File: src/rtl/ram_loader_pkg.sv
// Shared types and helpers for the RAM image loader: FSM state encoding, read
// latency of RAM port A, and the rotate-xor checksum fold.
package ram_loader_pkg;

  typedef enum logic [2:0] {
    IDLE,
    WRITE,
    VERIFY,
    DRAIN,
    DONE,
    ERROR
  } loader_state_t;

  // Cycles between presenting a_addr and a_data_out being valid.
  localparam int unsigned RD_LATENCY = 1;

  function automatic logic [31:0] chk_fold(input logic [31:0] chk, input logic [31:0] word);
    return {chk[30:0], chk[31]} ^ word;
  endfunction

endpackage

File: src/rtl/ram_loader_if.sv
// Stream input and RAM port-A bus of the loader. The loader is the master: it
// drives s_ready and the port-A request, and consumes s_valid/s_data/a_data_out.
interface ram_loader_if #(
  parameter int unsigned ADDR_WIDTH = 16
);

  logic                  s_valid;
  logic                  s_ready;
  logic [31:0]           s_data;
  logic                  a_wr_en;
  logic [3:0]            a_wr_strobe;
  logic [ADDR_WIDTH-1:0] a_addr;
  logic [31:0]           a_data_in;
  logic [31:0]           a_data_out;

  modport master (
    input  s_valid,
    input  s_data,
    input  a_data_out,
    output s_ready,
    output a_wr_en,
    output a_wr_strobe,
    output a_addr,
    output a_data_in
  );

  modport slave (
    output s_valid,
    output s_data,
    output a_data_out,
    input  s_ready,
    input  a_wr_en,
    input  a_wr_strobe,
    input  a_addr,
    input  a_data_in
  );

endinterface

File: src/rtl/loader_checksum.sv
// Running checksum accumulator with synchronous clear and fold enable; one
// instance tracks written words, another tracks words read back.
module loader_checksum
  import ram_loader_pkg::*;
(
  input  logic        clk_i,
  input  logic        rst_i,
  input  logic        clr_i,
  input  logic        en_i,
  input  logic [31:0] word_i,
  output logic [31:0] sum_o
);

  logic [31:0] sum_q, sum_d;

  always_comb begin
    sum_d = sum_q;
    if (clr_i) begin
      sum_d = '0;
    end else if (en_i) begin
      sum_d = chk_fold(sum_q, word_i);
    end
  end

  always_ff @(posedge clk_i) begin
    if (rst_i) begin
      sum_q <= '0;
    end else begin
      sum_q <= sum_d;
    end
  end

  assign sum_o = sum_q;

endmodule

File: src/rtl/ram_loader.sv
// Loads a word stream into RAM port A from base_addr, reads the region back,
// and releases the core from reset only when the read-back checksum matches.
module ram_loader
  import ram_loader_pkg::*;
#(
  parameter int unsigned ADDR_WIDTH = 16
) (
  input  logic                  clk,
  input  logic                  reset,
  input  logic                  start,
  input  logic [ADDR_WIDTH-1:0] base_addr,
  input  logic [ADDR_WIDTH-1:0] word_count,
  ram_loader_if.master          bus,
  output logic                  core_reset_n,
  output logic                  busy,
  output logic                  done,
  output logic                  error
);

  loader_state_t state_q, state_d;

  logic [ADDR_WIDTH-1:0] ptr_q, ptr_d;
  logic [ADDR_WIDTH-1:0] cnt_q, cnt_d;
  logic [ADDR_WIDTH-1:0] base_q, base_d;
  logic [ADDR_WIDTH-1:0] count_q, count_d;
  logic [RD_LATENCY-1:0] rd_pipe_q, rd_pipe_d;

  logic        chk_clr;
  logic        wr_fire;
  logic        rd_issue;
  logic        rd_vld;
  logic        last_word;
  logic [31:0] chk_w;
  logic [31:0] chk_r;
  logic [31:0] chk_r_final;

  assign last_word   = (cnt_q == count_q - ADDR_WIDTH'(1));
  assign rd_vld      = rd_pipe_q[RD_LATENCY-1];
  // DRAIN compares against the fold of the last read, which lands in chk_r only at cycle end.
  assign chk_r_final = chk_fold(chk_r, bus.a_data_out);

  always_comb begin
    state_d     = state_q;
    ptr_d       = ptr_q;
    cnt_d       = cnt_q;
    base_d      = base_q;
    count_d     = count_q;
    chk_clr     = 1'b0;
    wr_fire     = 1'b0;
    rd_issue    = 1'b0;
    bus.s_ready = 1'b0;
    bus.a_addr  = '0;

    unique case (state_q)
      IDLE, DONE, ERROR: begin
        if (start) begin
          base_d  = base_addr;
          count_d = word_count;
          ptr_d   = base_addr;
          cnt_d   = '0;
          chk_clr = 1'b1;
          state_d = (word_count == '0) ? DONE : WRITE;
        end
      end

      WRITE: begin
        bus.s_ready = 1'b1;
        bus.a_addr  = ptr_q;
        if (bus.s_valid) begin
          wr_fire = 1'b1;
          if (last_word) begin
            ptr_d   = base_q;
            cnt_d   = '0;
            state_d = VERIFY;
          end else begin
            ptr_d = ptr_q + ADDR_WIDTH'(1);
            cnt_d = cnt_q + ADDR_WIDTH'(1);
          end
        end
      end

      VERIFY: begin
        bus.a_addr = ptr_q;
        rd_issue   = 1'b1;
        ptr_d      = ptr_q + ADDR_WIDTH'(1);
        cnt_d      = cnt_q + ADDR_WIDTH'(1);
        if (last_word) begin
          state_d = DRAIN;
        end
      end

      DRAIN: begin
        state_d = (chk_r_final == chk_w) ? DONE : ERROR;
      end

      default: begin
        state_d = IDLE;
      end
    endcase
  end

  always_comb begin
    rd_pipe_d    = rd_pipe_q << 1;
    rd_pipe_d[0] = rd_issue;
  end

  always_comb begin
    bus.a_wr_en     = wr_fire;
    bus.a_wr_strobe = wr_fire ? 4'hF : 4'h0;
    bus.a_data_in   = wr_fire ? bus.s_data : 32'h0;
    busy            = (state_q == WRITE) || (state_q == VERIFY) || (state_q == DRAIN);
    done            = (state_q == DONE);
    error           = (state_q == ERROR);
    core_reset_n    = (state_q == DONE);
  end

  always_ff @(posedge clk) begin
    if (reset) begin
      state_q   <= IDLE;
      ptr_q     <= '0;
      cnt_q     <= '0;
      base_q    <= '0;
      count_q   <= '0;
      rd_pipe_q <= '0;
    end else begin
      state_q   <= state_d;
      ptr_q     <= ptr_d;
      cnt_q     <= cnt_d;
      base_q    <= base_d;
      count_q   <= count_d;
      rd_pipe_q <= rd_pipe_d;
    end
  end

  loader_checksum u_chk_wr (
    .clk_i  (clk),
    .rst_i  (reset),
    .clr_i  (chk_clr),
    .en_i   (wr_fire),
    .word_i (bus.s_data),
    .sum_o  (chk_w)
  );

  loader_checksum u_chk_rd (
    .clk_i  (clk),
    .rst_i  (reset),
    .clr_i  (chk_clr),
    .en_i   (rd_vld),
    .word_i (bus.a_data_out),
    .sum_o  (chk_r)
  );

endmodule

File: src/flat_wrapper.sv
// flat-port wrapper written by rule: the top's interface ports become plain ports
module ram_loader_flat import ram_loader_pkg::*;
#(
  parameter int unsigned ADDR_WIDTH = 16
)
  (clk, reset, start, base_addr, word_count, core_reset_n, busy, done, error, bus_s_valid, bus_s_data, bus_a_data_out, bus_s_ready, bus_a_wr_en, bus_a_wr_strobe, bus_a_addr, bus_a_data_in);
  ram_loader_if #(.ADDR_WIDTH(ADDR_WIDTH)) bus_i ();
  input  logic clk;
  input  logic reset;
  input  logic start;
  input  logic [ADDR_WIDTH-1:0] base_addr;
  input  logic [ADDR_WIDTH-1:0] word_count;
  output logic core_reset_n;
  output logic busy;
  output logic done;
  output logic error;
  input wire logic [$bits(bus_i.s_valid)-1:0] bus_s_valid;
  input wire logic [$bits(bus_i.s_data)-1:0] bus_s_data;
  input wire logic [$bits(bus_i.a_data_out)-1:0] bus_a_data_out;
  output wire logic [$bits(bus_i.s_ready)-1:0] bus_s_ready;
  output wire logic [$bits(bus_i.a_wr_en)-1:0] bus_a_wr_en;
  output wire logic [$bits(bus_i.a_wr_strobe)-1:0] bus_a_wr_strobe;
  output wire logic [$bits(bus_i.a_addr)-1:0] bus_a_addr;
  output wire logic [$bits(bus_i.a_data_in)-1:0] bus_a_data_in;
  assign bus_i.s_valid = bus_s_valid;
  assign bus_i.s_data = bus_s_data;
  assign bus_i.a_data_out = bus_a_data_out;
  assign bus_s_ready = bus_i.s_ready;
  assign bus_a_wr_en = bus_i.a_wr_en;
  assign bus_a_wr_strobe = bus_i.a_wr_strobe;
  assign bus_a_addr = bus_i.a_addr;
  assign bus_a_data_in = bus_i.a_data_in;
  ram_loader #(.ADDR_WIDTH(ADDR_WIDTH)) u_core (.clk(clk), .reset(reset), .start(start), .base_addr(base_addr), .word_count(word_count), .bus(bus_i), .core_reset_n(core_reset_n), .busy(busy), .done(done), .error(error));
endmodule
File: config.mk
export PLATFORM = asap7
export DESIGN_NAME = ram_loader_flat
export DESIGN_NICKNAME = d
export VERILOG_FILES = /design/src/rtl/ram_loader_pkg.sv /design/src/rtl/ram_loader_if.sv /design/src/rtl/loader_checksum.sv /design/src/rtl/ram_loader.sv /design/src/flat_wrapper.sv
export SDC_FILE = /design/constraint.sdc
export NUM_CORES = 1
export LEC_CHECK = 0
export BUFFER_PORTS_ARGS = -buffer_cell BUFx4_ASAP7_75t_R
export CORE_ASPECT_RATIO = 0.5
export CORE_MARGIN = 1.5
export CORE_UTILIZATION = 30
export CORNER = BC
export DETAILED_ROUTE_END_ITERATION = 8
export MAX_ROUTING_LAYER = M5
export PLACE_DENSITY_LB_ADDON = 0.25
export REMOVE_ABC_BUFFERS = 1
export SYNTH_ARGS = -nofsm -noshare
export SYNTH_HDL_FRONTEND = slang
export SYNTH_HIERARCHICAL = 1
export SYNTH_MINIMUM_KEEP_SIZE = 0
export SYNTH_SLANG_ARGS = --single-unit
export TNS_END_PERCENT = 20
File: constraint.sdc
# times in ps, capacitances in fF
create_clock -name clk -period 590 [get_ports clk]
set_clock_uncertainty 5 [all_clocks]
set_input_delay 147.5 -clock clk [delete_from_list [all_inputs] [get_ports clk]]
set_output_delay 147.5 -clock clk [all_outputs]
set_load 3 [all_outputs]
==> results of run 1 <==
[area by class of cell]
type                       count  area [um2]  share of cell area [%]
multi-input combinational    699        85.2                    54.9
sequential                   132        38.5                    24.8
timing repair buffer         162        16.5                    10.6
clock buffer                  29        7.04                    4.53
inverter                      92        4.02                    2.59
tap                          138        4.02                    2.59
clock inverter                 1      0.0729                  0.0469
[layer usage]
| metal | up-vias | share of wire [%] | global-route usage (%) |
|---|---|---|---|
| M3 | 382 | 51 | 13.5 |
| M5 | 0 | 6.5 | 2.67 |
| M4 | 168 | 4.9 | 1.86 |
| M2 | 5124 | 38 | 13.2 |
| M1 | 3655 | - | - |
| M6 | 0 | 0 | - |
| M7 | - | 0 | - |
[per-stage QoR]
stage	power (mW)	setup slack, ps	instances	utilization, %
final	1.88	75.2	1253	34.9
after global routing	1.94	55.3	1253	34.9
after CTS	1.88	70.0	1253	34.9
after detailed placement	1.39	133	1223	33.3
after global placement	1.39	142	1223	33.3
after floorplan	1.22	106	923	-
[sequential cells by signal, summed over array words and instances, names as in the netlist]
name,flops
u_core/count_q,16
u_core/u_chk_wr/sum_o,32
u_core/state_q,3
u_core/base_q,16
u_core/u_chk_rd/sum_o,32
u_core/ptr_q,16
u_core/rd_pipe_q,1
u_core/cnt_q,16
[logic make-up after synthesis]
logic type,count (synthesis),share of synthesized area [%]
xor+xnor,172,20.4
flops,132,28.5
compound gates,200,19.7
simple gates,327,23.0
buf+inv,169,8.41
[worst register-to-register path, stage by stage (launching register included)]
cell      delay (ps)
DFFHQNx1          62
INVx1             25
OR3x1             54
INVx1             73
AND2x2            44
BUFx3             49
AND2x4            49
AO22x2            31
[power by group through the flow]
stage | clock network (mW) | registers [mW] | logic, mW
3_3_place_gp | 0 | 0.540 | 0.848
5_1_grt | 0.507 | 0.537 | 0.892
3_5_place_dp | 0 | 0.541 | 0.854
2_1_floorplan | 0 | 0.528 | 0.690
4_1_cts | 0.494 | 0.532 | 0.857
6_report | 0.490 | 0.532 | 0.855
[cells in the mapped netlist (3+ instances only)]
| cell type | number | area, um2 |
|---|---|---|
| AND5x1 | 10 | 1.17 |
| AND2x2 | 19 | 1.66 |
| BUFx2 | 51 | 3.72 |
| AOI21x1 | 13 | 1.52 |
| OR5x1 | 14 | 1.63 |
| OAI21x1 | 8 | 0.933 |
| INVx1 | 92 | 4.02 |
| AO221x1 | 13 | 1.90 |
| BUFx12f | 6 | 1.57 |
| OA21x2 | 7 | 0.714 |
| AOI211x1 | 5 | 0.875 |
| AO22x2 | 61 | 8.89 |
| OR3x1 | 18 | 1.57 |
| OR4x1 | 18 | 1.84 |
| DFFHQNx1 | 132 | 38.5 |
| NAND2x1 | 42 | 3.67 |
| XNOR2x2 | 146 | 23.4 |
| AO31x2 | 3 | 0.700 |
| BUFx3 | 12 | 1.05 |
| OR2x2 | 15 | 1.31 |
| AND3x1 | 60 | 5.25 |
| OA211x2 | 42 | 4.90 |
| NAND3x1 | 4 | 0.642 |
| OAI22x1 | 3 | 0.437 |
| NOR2x1 | 95 | 8.31 |
| AO22x1 | 10 | 1.31 |
| AO21x1 | 23 | 2.01 |
| BUFx4f | 6 | 0.700 |
| OA31x2 | 8 | 1.75 |
| XOR2x2 | 25 | 4.01 |
| AND4x1 | 23 | 2.35 |
[final timing paths]
check | start | end | depth (start not counted)
worst max-delay path | u_core/state_q[2] | bus_a_data_in[23] | 6
worst min-delay path | u_core/cnt_q[13] | u_core/cnt_q[13] | 2
worst max register to register | u_core/state_q[2] | u_core/u_chk_wr/sum_o[5] | 7
worst min register to register | u_core/cnt_q[13] | u_core/cnt_q[13] | 2
==> flow_summary.ini, run 1 <==
[power]
power.density_nw_per_um2 = 12100
peakVddDrop_mv = 5.00
p_sw_share_pct = 35.8
internal_power_mw = 1.20
net-switching-power_mw = 0.672
seq_power_share_pct = 28.3
pwr-share-clk_pct = 26.1
power_frac_comb_pct = 45.6
power_leakage_nw = 105

[timing]
setup_viol = 0
tightest_slew_ps = 143
fin_crit_ps = 515
max_freq_mhz = 1940
fin_crit_sh_pct = 87.3
max_slew_margin_pct = 55.3
final-max-slew-violation-count = 0
finalHoldWorstSlack_ps = 45.1
finalSetupTns_ps = 0
grt_setup_unrepaired = false
finalHoldViolations = 0

[worst_setup_path]
cp_top_family = buffers and inverters
cp_max_fo = 25
start_kind = flip-flop
critPathSlowestCell = INVx1
max_stage_delay_ps = 71
crit_top_cell = INVx1
path_class = reg2out
setup.worst_path.end_class = output port
crit_buf_inv = 4
rrSetupSlack_ps = 189
path_cells = INVx1 > OR3x1 > INVx1 > BUFx3 > AND3x1 > BUFx4
crit_arrival_ps = 362
crit_required_ps = 438

[hold_path]
worstHoldPathType = reg2reg

[logic_synthesis]
synth_ff_type = DFFHQNx1
yosysWarningCount = 35
synth_area_um2 = 135
async_flop_share_pct = 0
ys_seq_area_share_pct = 28.5
synth_cells = 1000
synth.distinct_cells = 42
synth-seq-cells = 132
syn_avg_cell_area_um2 = 0.135

[cells_and_area]
layout_common_cells = BUFx4 (157), XNOR2x2 (146), DFFHQNx1 (132)
synthToLayoutAreaGrowth_pct = 15.0
n_antenna_cell = 0
n_fill_cell = 2073
fin_area_um2 = 155
drive_above_1_share_pct = 47.3
final_common_cell = BUFx4
nNetsFinal = 1204

[floorplanning]
fp.dieH_um = 18.0
io_pins = 158
initial_core_util_pct = 30.4
rows = 55
die_w_um = 33.0
coreArea_um2 = 445
die-area_um2 = 594

[drt]
wire_per_inst_um = 2.53
dr.pass1.iters = 4
wl_m3_mm = 1.61
wl_m2_mm = 1.20
vias = 9329
drt_iter0_markers = 226
post_drt_via_cell_ratio = 7.45
m4_length_um = 156
antenna_left = 0
drc_errors = 0
wirelength_mm = 3.18

[job]
drv_cap = 0

[clock_network]
cts_resized = 0
clk_latency_ps = 63
ctsHoldBuffers = 0
clk_root_buffer_cell = BUFx8
cts_setup_buffers = 0
cts_max_level = 4
cts_tree = built
cts-buffers-inserted = 17
cts_buffer_depth = 2
cts.reportedPaths.clkPinSlew_ps = 9
clock-sinks = 132

[placement]
port_buffers = 157
place_area_um2 = 148
place_congestion = 0.612
dp_hpwl_mm = 2.36

[grt]
grt_max_degree = 56
grt_pass1_vias = 9019
overflow = 0
track_usage_pct = 8.37
grt_pass1_wl_mm = 4.84

[status]
outcome = completed
Note: power is estimated with default switching activity, not from simulation.
==> inputs of run 2 (changes only) <==
--- a/config.mk
+++ b/config.mk
@@ -5,6 +5,7 @@
 export SDC_FILE = /design/constraint.sdc
 export NUM_CORES = 1
 export LEC_CHECK = 0
+export ABC_AREA = 1
 export BUFFER_PORTS_ARGS = -buffer_cell BUFx4_ASAP7_75t_R
 export CORE_ASPECT_RATIO = 0.5
 export CORE_MARGIN = 1.5
==> run 2 against run 1 <==
Cell area up 7.0%. Die area up 5.9%. Sequential share of layout area down 1.6 points. Non-clock buffer count up 5. Total power up 12%. Register-to-register slack worse by 15 ps. Flip-flop and latch count unchanged. Setup slack better by 56 ps.
==> flow_summary.ini, run 2 <==
[cells_and_area]
finalCoreUtilization_pct = 35.5
n_antenna_cell = 0
nNetsFinal = 1373
layout_common_cells = INVx1 (177), XOR2x2 (166), NAND2x1 (165)
drive_above_1_share_pct = 41.3
fin_area_um2 = 166
final_common_cell = INVx1
multi_input_area_um2 = 92.0
stdcell_count = 1426
n_fill_cell = 2214
seqCellArea_um2 = 38.5
synthToLayoutAreaGrowth_pct = 15.3

[floorplanning]
initial_core_util_pct = 30.8
coreArea_um2 = 469
die_w_um = 34.0
die-area_um2 = 629
rows = 56
fp.dieH_um = 18.5
io_pins = 158

[logic_synthesis]
synth-seq-cells = 132
synth.distinct_cells = 30
synth_area_um2 = 144
async_flop_share_pct = 0
yosys-top-cells-area = DFFHQNx1 (27%), XOR2x2 (18%), NAND2x1 (10%)
synthAdderAreaFrac_pct = 0
synth_xor_area_share_pct = 19.3
ys_seq_area_share_pct = 26.7
syn_avg_cell_area_um2 = 0.126
synth_largest_area_cell = DFFHQNx1
yosysWarningCount = 35
synth_top_area_share_pct = 26.7
synth_ff_type = DFFHQNx1
synthSimpleGateAreaFrac_pct = 28.4
synth_compound_area_share_pct = 16.1
yosysMostFrequentCell = INVx1
synth_cells = 1144
synth_comb_area_leader = simple AND/OR/NAND/NOR gates
yosys-top-cells-count = INVx1 (177), XOR2x2 (166), NAND2x1 (165)

[job]
drv_cap = 0

[drt]
m4_length_um = 119
vias = 9081
wire_per_inst_um = 2.12
post_drt_via_cell_ratio = 6.37
antenna_left = 0
wirelength_mm = 3.02
drc_errors = 0
drt_iter0_markers = 125
wl_m2_mm = 1.14
dr.pass1.iters = 4
wl_m3_mm = 1.53

[timing]
finalHoldWorstSlack_ps = 45.9
final-max-slew-violation-count = 0
fin_crit_sh_pct = 77.8
fin_ws_ps = 131
max_freq_mhz = 2180
grt_setup_unrepaired = false
tightest_slew_ps = 192
finalHoldViolations = 0
fin_crit_ps = 459
setup_viol = 0
max_slew_margin_pct = 39.9
finalSetupTns_ps = 0

[clock_network]
cts-buffers-inserted = 17
cts.reportedPaths.clkPinSlew_ps = 9
cts_resized = 0
clk_root_buffer_cell = BUFx8
cts_buffer_depth = 2
cts_setup_buffers = 0
cts_max_level = 4
ctsHoldBuffers = 0
cts_tree = built
clock-sinks = 132
clk_latency_ps = 60

[worst_setup_path]
crit_arrival_ps = 306
max_stage_delay_ps = 51
setup.worst_path.end_class = output port
worstRegToRegCells = 10
cp_max_fo = 20
path_class = reg2out
path_cells = INVx1 > AND3x1 > NOR2x1 > BUFx3 > NOR2x1 > BUFx4
critPathSlowestCell = AND3x1
start_kind = flip-flop
crit_top_cell = NOR2x1
crit_required_ps = 438

[hold_path]
worstHoldPathType = reg2reg
hold_depth = 2

[grt]
overflow = 0
grt_pass1_vias = 9203
grt_max_degree = 65
grt_pass1_wl_mm = 4.67
track_usage_pct = 7.62

[power]
power_leakage_nw = 112
power.total_mw = 2.10
peakVddDrop_mv = 3.67
power.density_nw_per_um2 = 12700

[placement]
placedCellCount = 1395
dp_hpwl_mm = 2.32
port_buffers = 157
preCtsSetupSlack_ps = 186
place_congestion = 0.579
place_area_um2 = 160

[status]
outcome = completed
-- run 2: cell count changes after synthesis, moves of 26 or more --
cell,change
XOR2x2,+141
XNOR2x2,-138
NAND2x1,+123
INVx1,+85
AOI21x1,+81
NAND2x2,+64
AO22x2,-61
NOR2x1,-37
OA21x2,+26
-- run 2: kinds of logic after synthesis --
kind of cell / Yosys count
flops: 132
compound gates: 205
simple gates: 397
xor+xnor: 174
buf+inv: 236
-- run 2: worst max-delay path: cells and delay by family (launching register included) --
kind | cells | cell delay (ps)
flip-flops | 1 | 47
buffers and inverters | 3 | 84
AND/OR/NAND/NOR | 3 | 109
-- run 2: path summary, 6_finish.rpt --
path                                         from                   endpoint  slack (ps)
worst max-delay path            u_core/state_q[1]              bus_a_addr[1]         131
worst min-delay path              u_core/ptr_q[7]            u_core/ptr_q[7]          46
worst max register to register  u_core/state_q[1]  u_core/u_chk_wr/sum_o[31]         174
worst min register to register    u_core/ptr_q[7]            u_core/ptr_q[7]          46
-- run 2: cell type report --
type	count	area share, %
repair buffers	167	10.2
clock buffers	29	3.97
well taps	141	2.47
flip-flops and latches	132	23.1
inverters	179	4.80
multi-input cells	776	55.4
clock inverters	2	0.0877
-- run 2: routing by layer --
metal	vias up	part of all wire [%]	global-route usage [%]
M5	0	7.4	2.84
M4	174	3.9	1.60
M3	297	51	12.5
M7	-	0	-
M1	3810	-	-
M6	0	0	-
M2	4800	38	11.5
-- run 2: power by group --
part	leakage [nW]	internal, mW	switching (mW)
clock network	6.44	0.306	0.158
logic	83.8	0.490	0.590
registers	21.5	0.472	0.0880
total	112	1.27	0.837
==> inputs of run 3 (changes only) <==
==> constraint.sdc (replaced) <==
# times in ps, capacitances in fF
create_clock -name clk -period 460 [get_ports clk]
set_clock_uncertainty 5 [all_clocks]
set_input_delay 115 -clock clk [delete_from_list [all_inputs] [get_ports clk]]
set_output_delay 115 -clock clk [all_outputs]
set_load 3 [all_outputs]
==> run 3 against run 2 <==
Critical path depth stayed put. Die area stayed put. Highest routed layer unchanged. Cell area is 1.7% higher. Total power is 38% higher. Utilization is 0.59 points higher. Register-to-register slack worse by 100 ps. Largest cell class unchanged. Clock power is 76% higher. Non-clock buffer count stayed put.
==> flow_summary.ini, run 3 (synthesis gave the netlist of run 2 again) <==
[grt]
grt_pass1_vias = 9170
grt_max_degree = 48
track_usage_pct = 7.67
overflow = 0
grt_pass1_wl_mm = 4.71

[placement]
dp_hpwl_mm = 2.33
placedCellCount = 1395
port_buffers = 157
place_congestion = 0.579
place_area_um2 = 160

[hold_path]
min_to = u_core/ptr_q[7]
worstHoldPathType = reg2reg
hold_depth = 2
hp-start = u_core/ptr_q[7]

[timing]
final-max-slew-violation-count = 0
max_freq_mhz = 2410
tightest_slew_ps = 187
fin_crit_ps = 415
max_slew_margin_pct = 41.6
finalHoldViolations = 0
grt_setup_unrepaired = false
setup_viol = 0
fin_crit_sh_pct = 90.3

[drt]
wire_per_inst_um = 2.10
drt_iter0_markers = 150
wirelength_mm = 3.00
m4_length_um = 97
dr.pass1.iters = 4
wl_m3_mm = 1.57
wl_m2_mm = 1.12
drc_errors = 0
antenna_left = 0
post_drt_via_cell_ratio = 6.34
vias = 9042

[worst_setup_path]
crit_arrival_ps = 295
path_cells = INVx1 > OR3x1 > INVx1 > BUFx3 > AND2x2 > BUFx4
cp_max_fo = 47
r2r-start = u_core/state_q[1]
crit_required_ps = 340
worstReg2RegEnd = u_core/cnt_q[1]
setup.worst_path.end_class = output port
crit_top_cell = INVx1
max_stage_delay_ps = 48
critPathSlowestCell = BUFx3
start_kind = flip-flop
path_class = reg2out
rrSetupSlack_ps = 69
worstRegToRegCells = 9

[floorplanning]
coreArea_um2 = 469
fp.dieH_um = 18.5
initial_core_util_pct = 30.8
io_pins = 158
rows = 56
die_w_um = 34.0
die-area_um2 = 629

[status]
outcome = completed

[power]
power.total_mw = 2.91
internal_power_mw = 1.82
seq_power_share_pct = 24.6
power_frac_comb_pct = 47.3
pwr-share-clk_pct = 28.1
peakVddDrop_mv = 5.85
power_leakage_nw = 115
power.density_nw_per_um2 = 17200
p_sw_share_pct = 37.5
net-switching-power_mw = 1.09

[cells_and_area]
finalCoreUtilization_pct = 36.1
n_antenna_cell = 0
stdcell_count = 1427
drive_above_1_share_pct = 41.4
n_fill_cell = 2210
nNetsFinal = 1373
final_common_cell = INVx1
fin_area_um2 = 169
synthToLayoutAreaGrowth_pct = 17.2
layout_common_cells = INVx1 (177), XOR2x2 (166), NAND2x1 (165)

[clock_network]
cts_buffer_depth = 2
ctsHoldBuffers = 0
cts-buffers-inserted = 17
clk_latency_ps = 63
cts_setup_buffers = 0
clk_root_buffer_cell = BUFx8
cts_tree = built
cts.reportedPaths.clkPinSlew_ps = 10
clock-sinks = 132
cts_resized = 0
cts_max_level = 4

[job]
drv_cap = 0
[run 3: cell count changes in the layout (fill, tap and decap cells not counted), sizes merged]
cell / before / now
BUF: 196 / 197
[run 3: metal layers]
metal,up-vias,global-route usage [%],part of all wire (%)
M7,-,-,0
M3,284,12.7,52
M6,0,-,0
M4,168,1.33,3.2
M2,4779,11.6,37
M5,0,2.96,7.1
M1,3811,-,-
[run 3: layout make-up]
cell class	instances	area [um2]	share of cell area, %
multi-input cells	776	92.0	54.5
flip-flops and latches	132	38.5	22.8
inverters	179	7.98	4.72
clock inverters	2	0.190	0.112
repair buffers	167	16.9	10.0
well taps	141	4.11	2.43
clock buffers	30	9.33	5.52
[run 3: worst max-delay path by stage]
stage | start | to | slack, ps | cells past startpoint
global placement | u_core/state_q[1] | u_core/cnt_q[3] | 87 | 9
CTS | u_core/state_q[1] | bus_a_addr[13] | 41 | 6
finish | u_core/state_q[1] | bus_a_wr_strobe[2] | 45 | 6
detailed placement | u_core/state_q[1] | u_core/cnt_q[3] | 74 | 9
floorplan | u_core/state_q[1] | u_core/cnt_q[1] | -73 | 9
global route | u_core/state_q[1] | bus_a_wr_en | 30 | 6
[run 3: metrics by stage]
stage | TNS (ps) | hold slack (ps) | setup slack (ps)
global route | 0 | 47.6 | 29.6
global placement | 0 | 45.4 | 87.2
CTS | 0 | 46.2 | 41.3
floorplan | -1583 | 43.6 | -72.6
finish | 0 | 45.7 | 44.7
detailed placement | 0 | 45.5 | 74.3
[run 3: critical path: cells and delay by family (launching register included)]
kind                   cells  cell delay (ps)
buffers and inverters      4              108
flip-flops                 1               47
AND/OR/NAND/NOR            2               70
[run 3: power groups by stage]
| stage | Clock, mW | Combinational, mW | Sequential [mW] |
|---|---|---|---|
| finish | 0.815 | 1.38 | 0.715 |
| global route | 0.839 | 1.44 | 0.723 |
| CTS | 0.825 | 1.38 | 0.717 |
| detailed placement | 0 | 1.38 | 0.729 |
| global placement | 0 | 1.37 | 0.729 |
| floorplan | 0 | 1.17 | 0.717 |
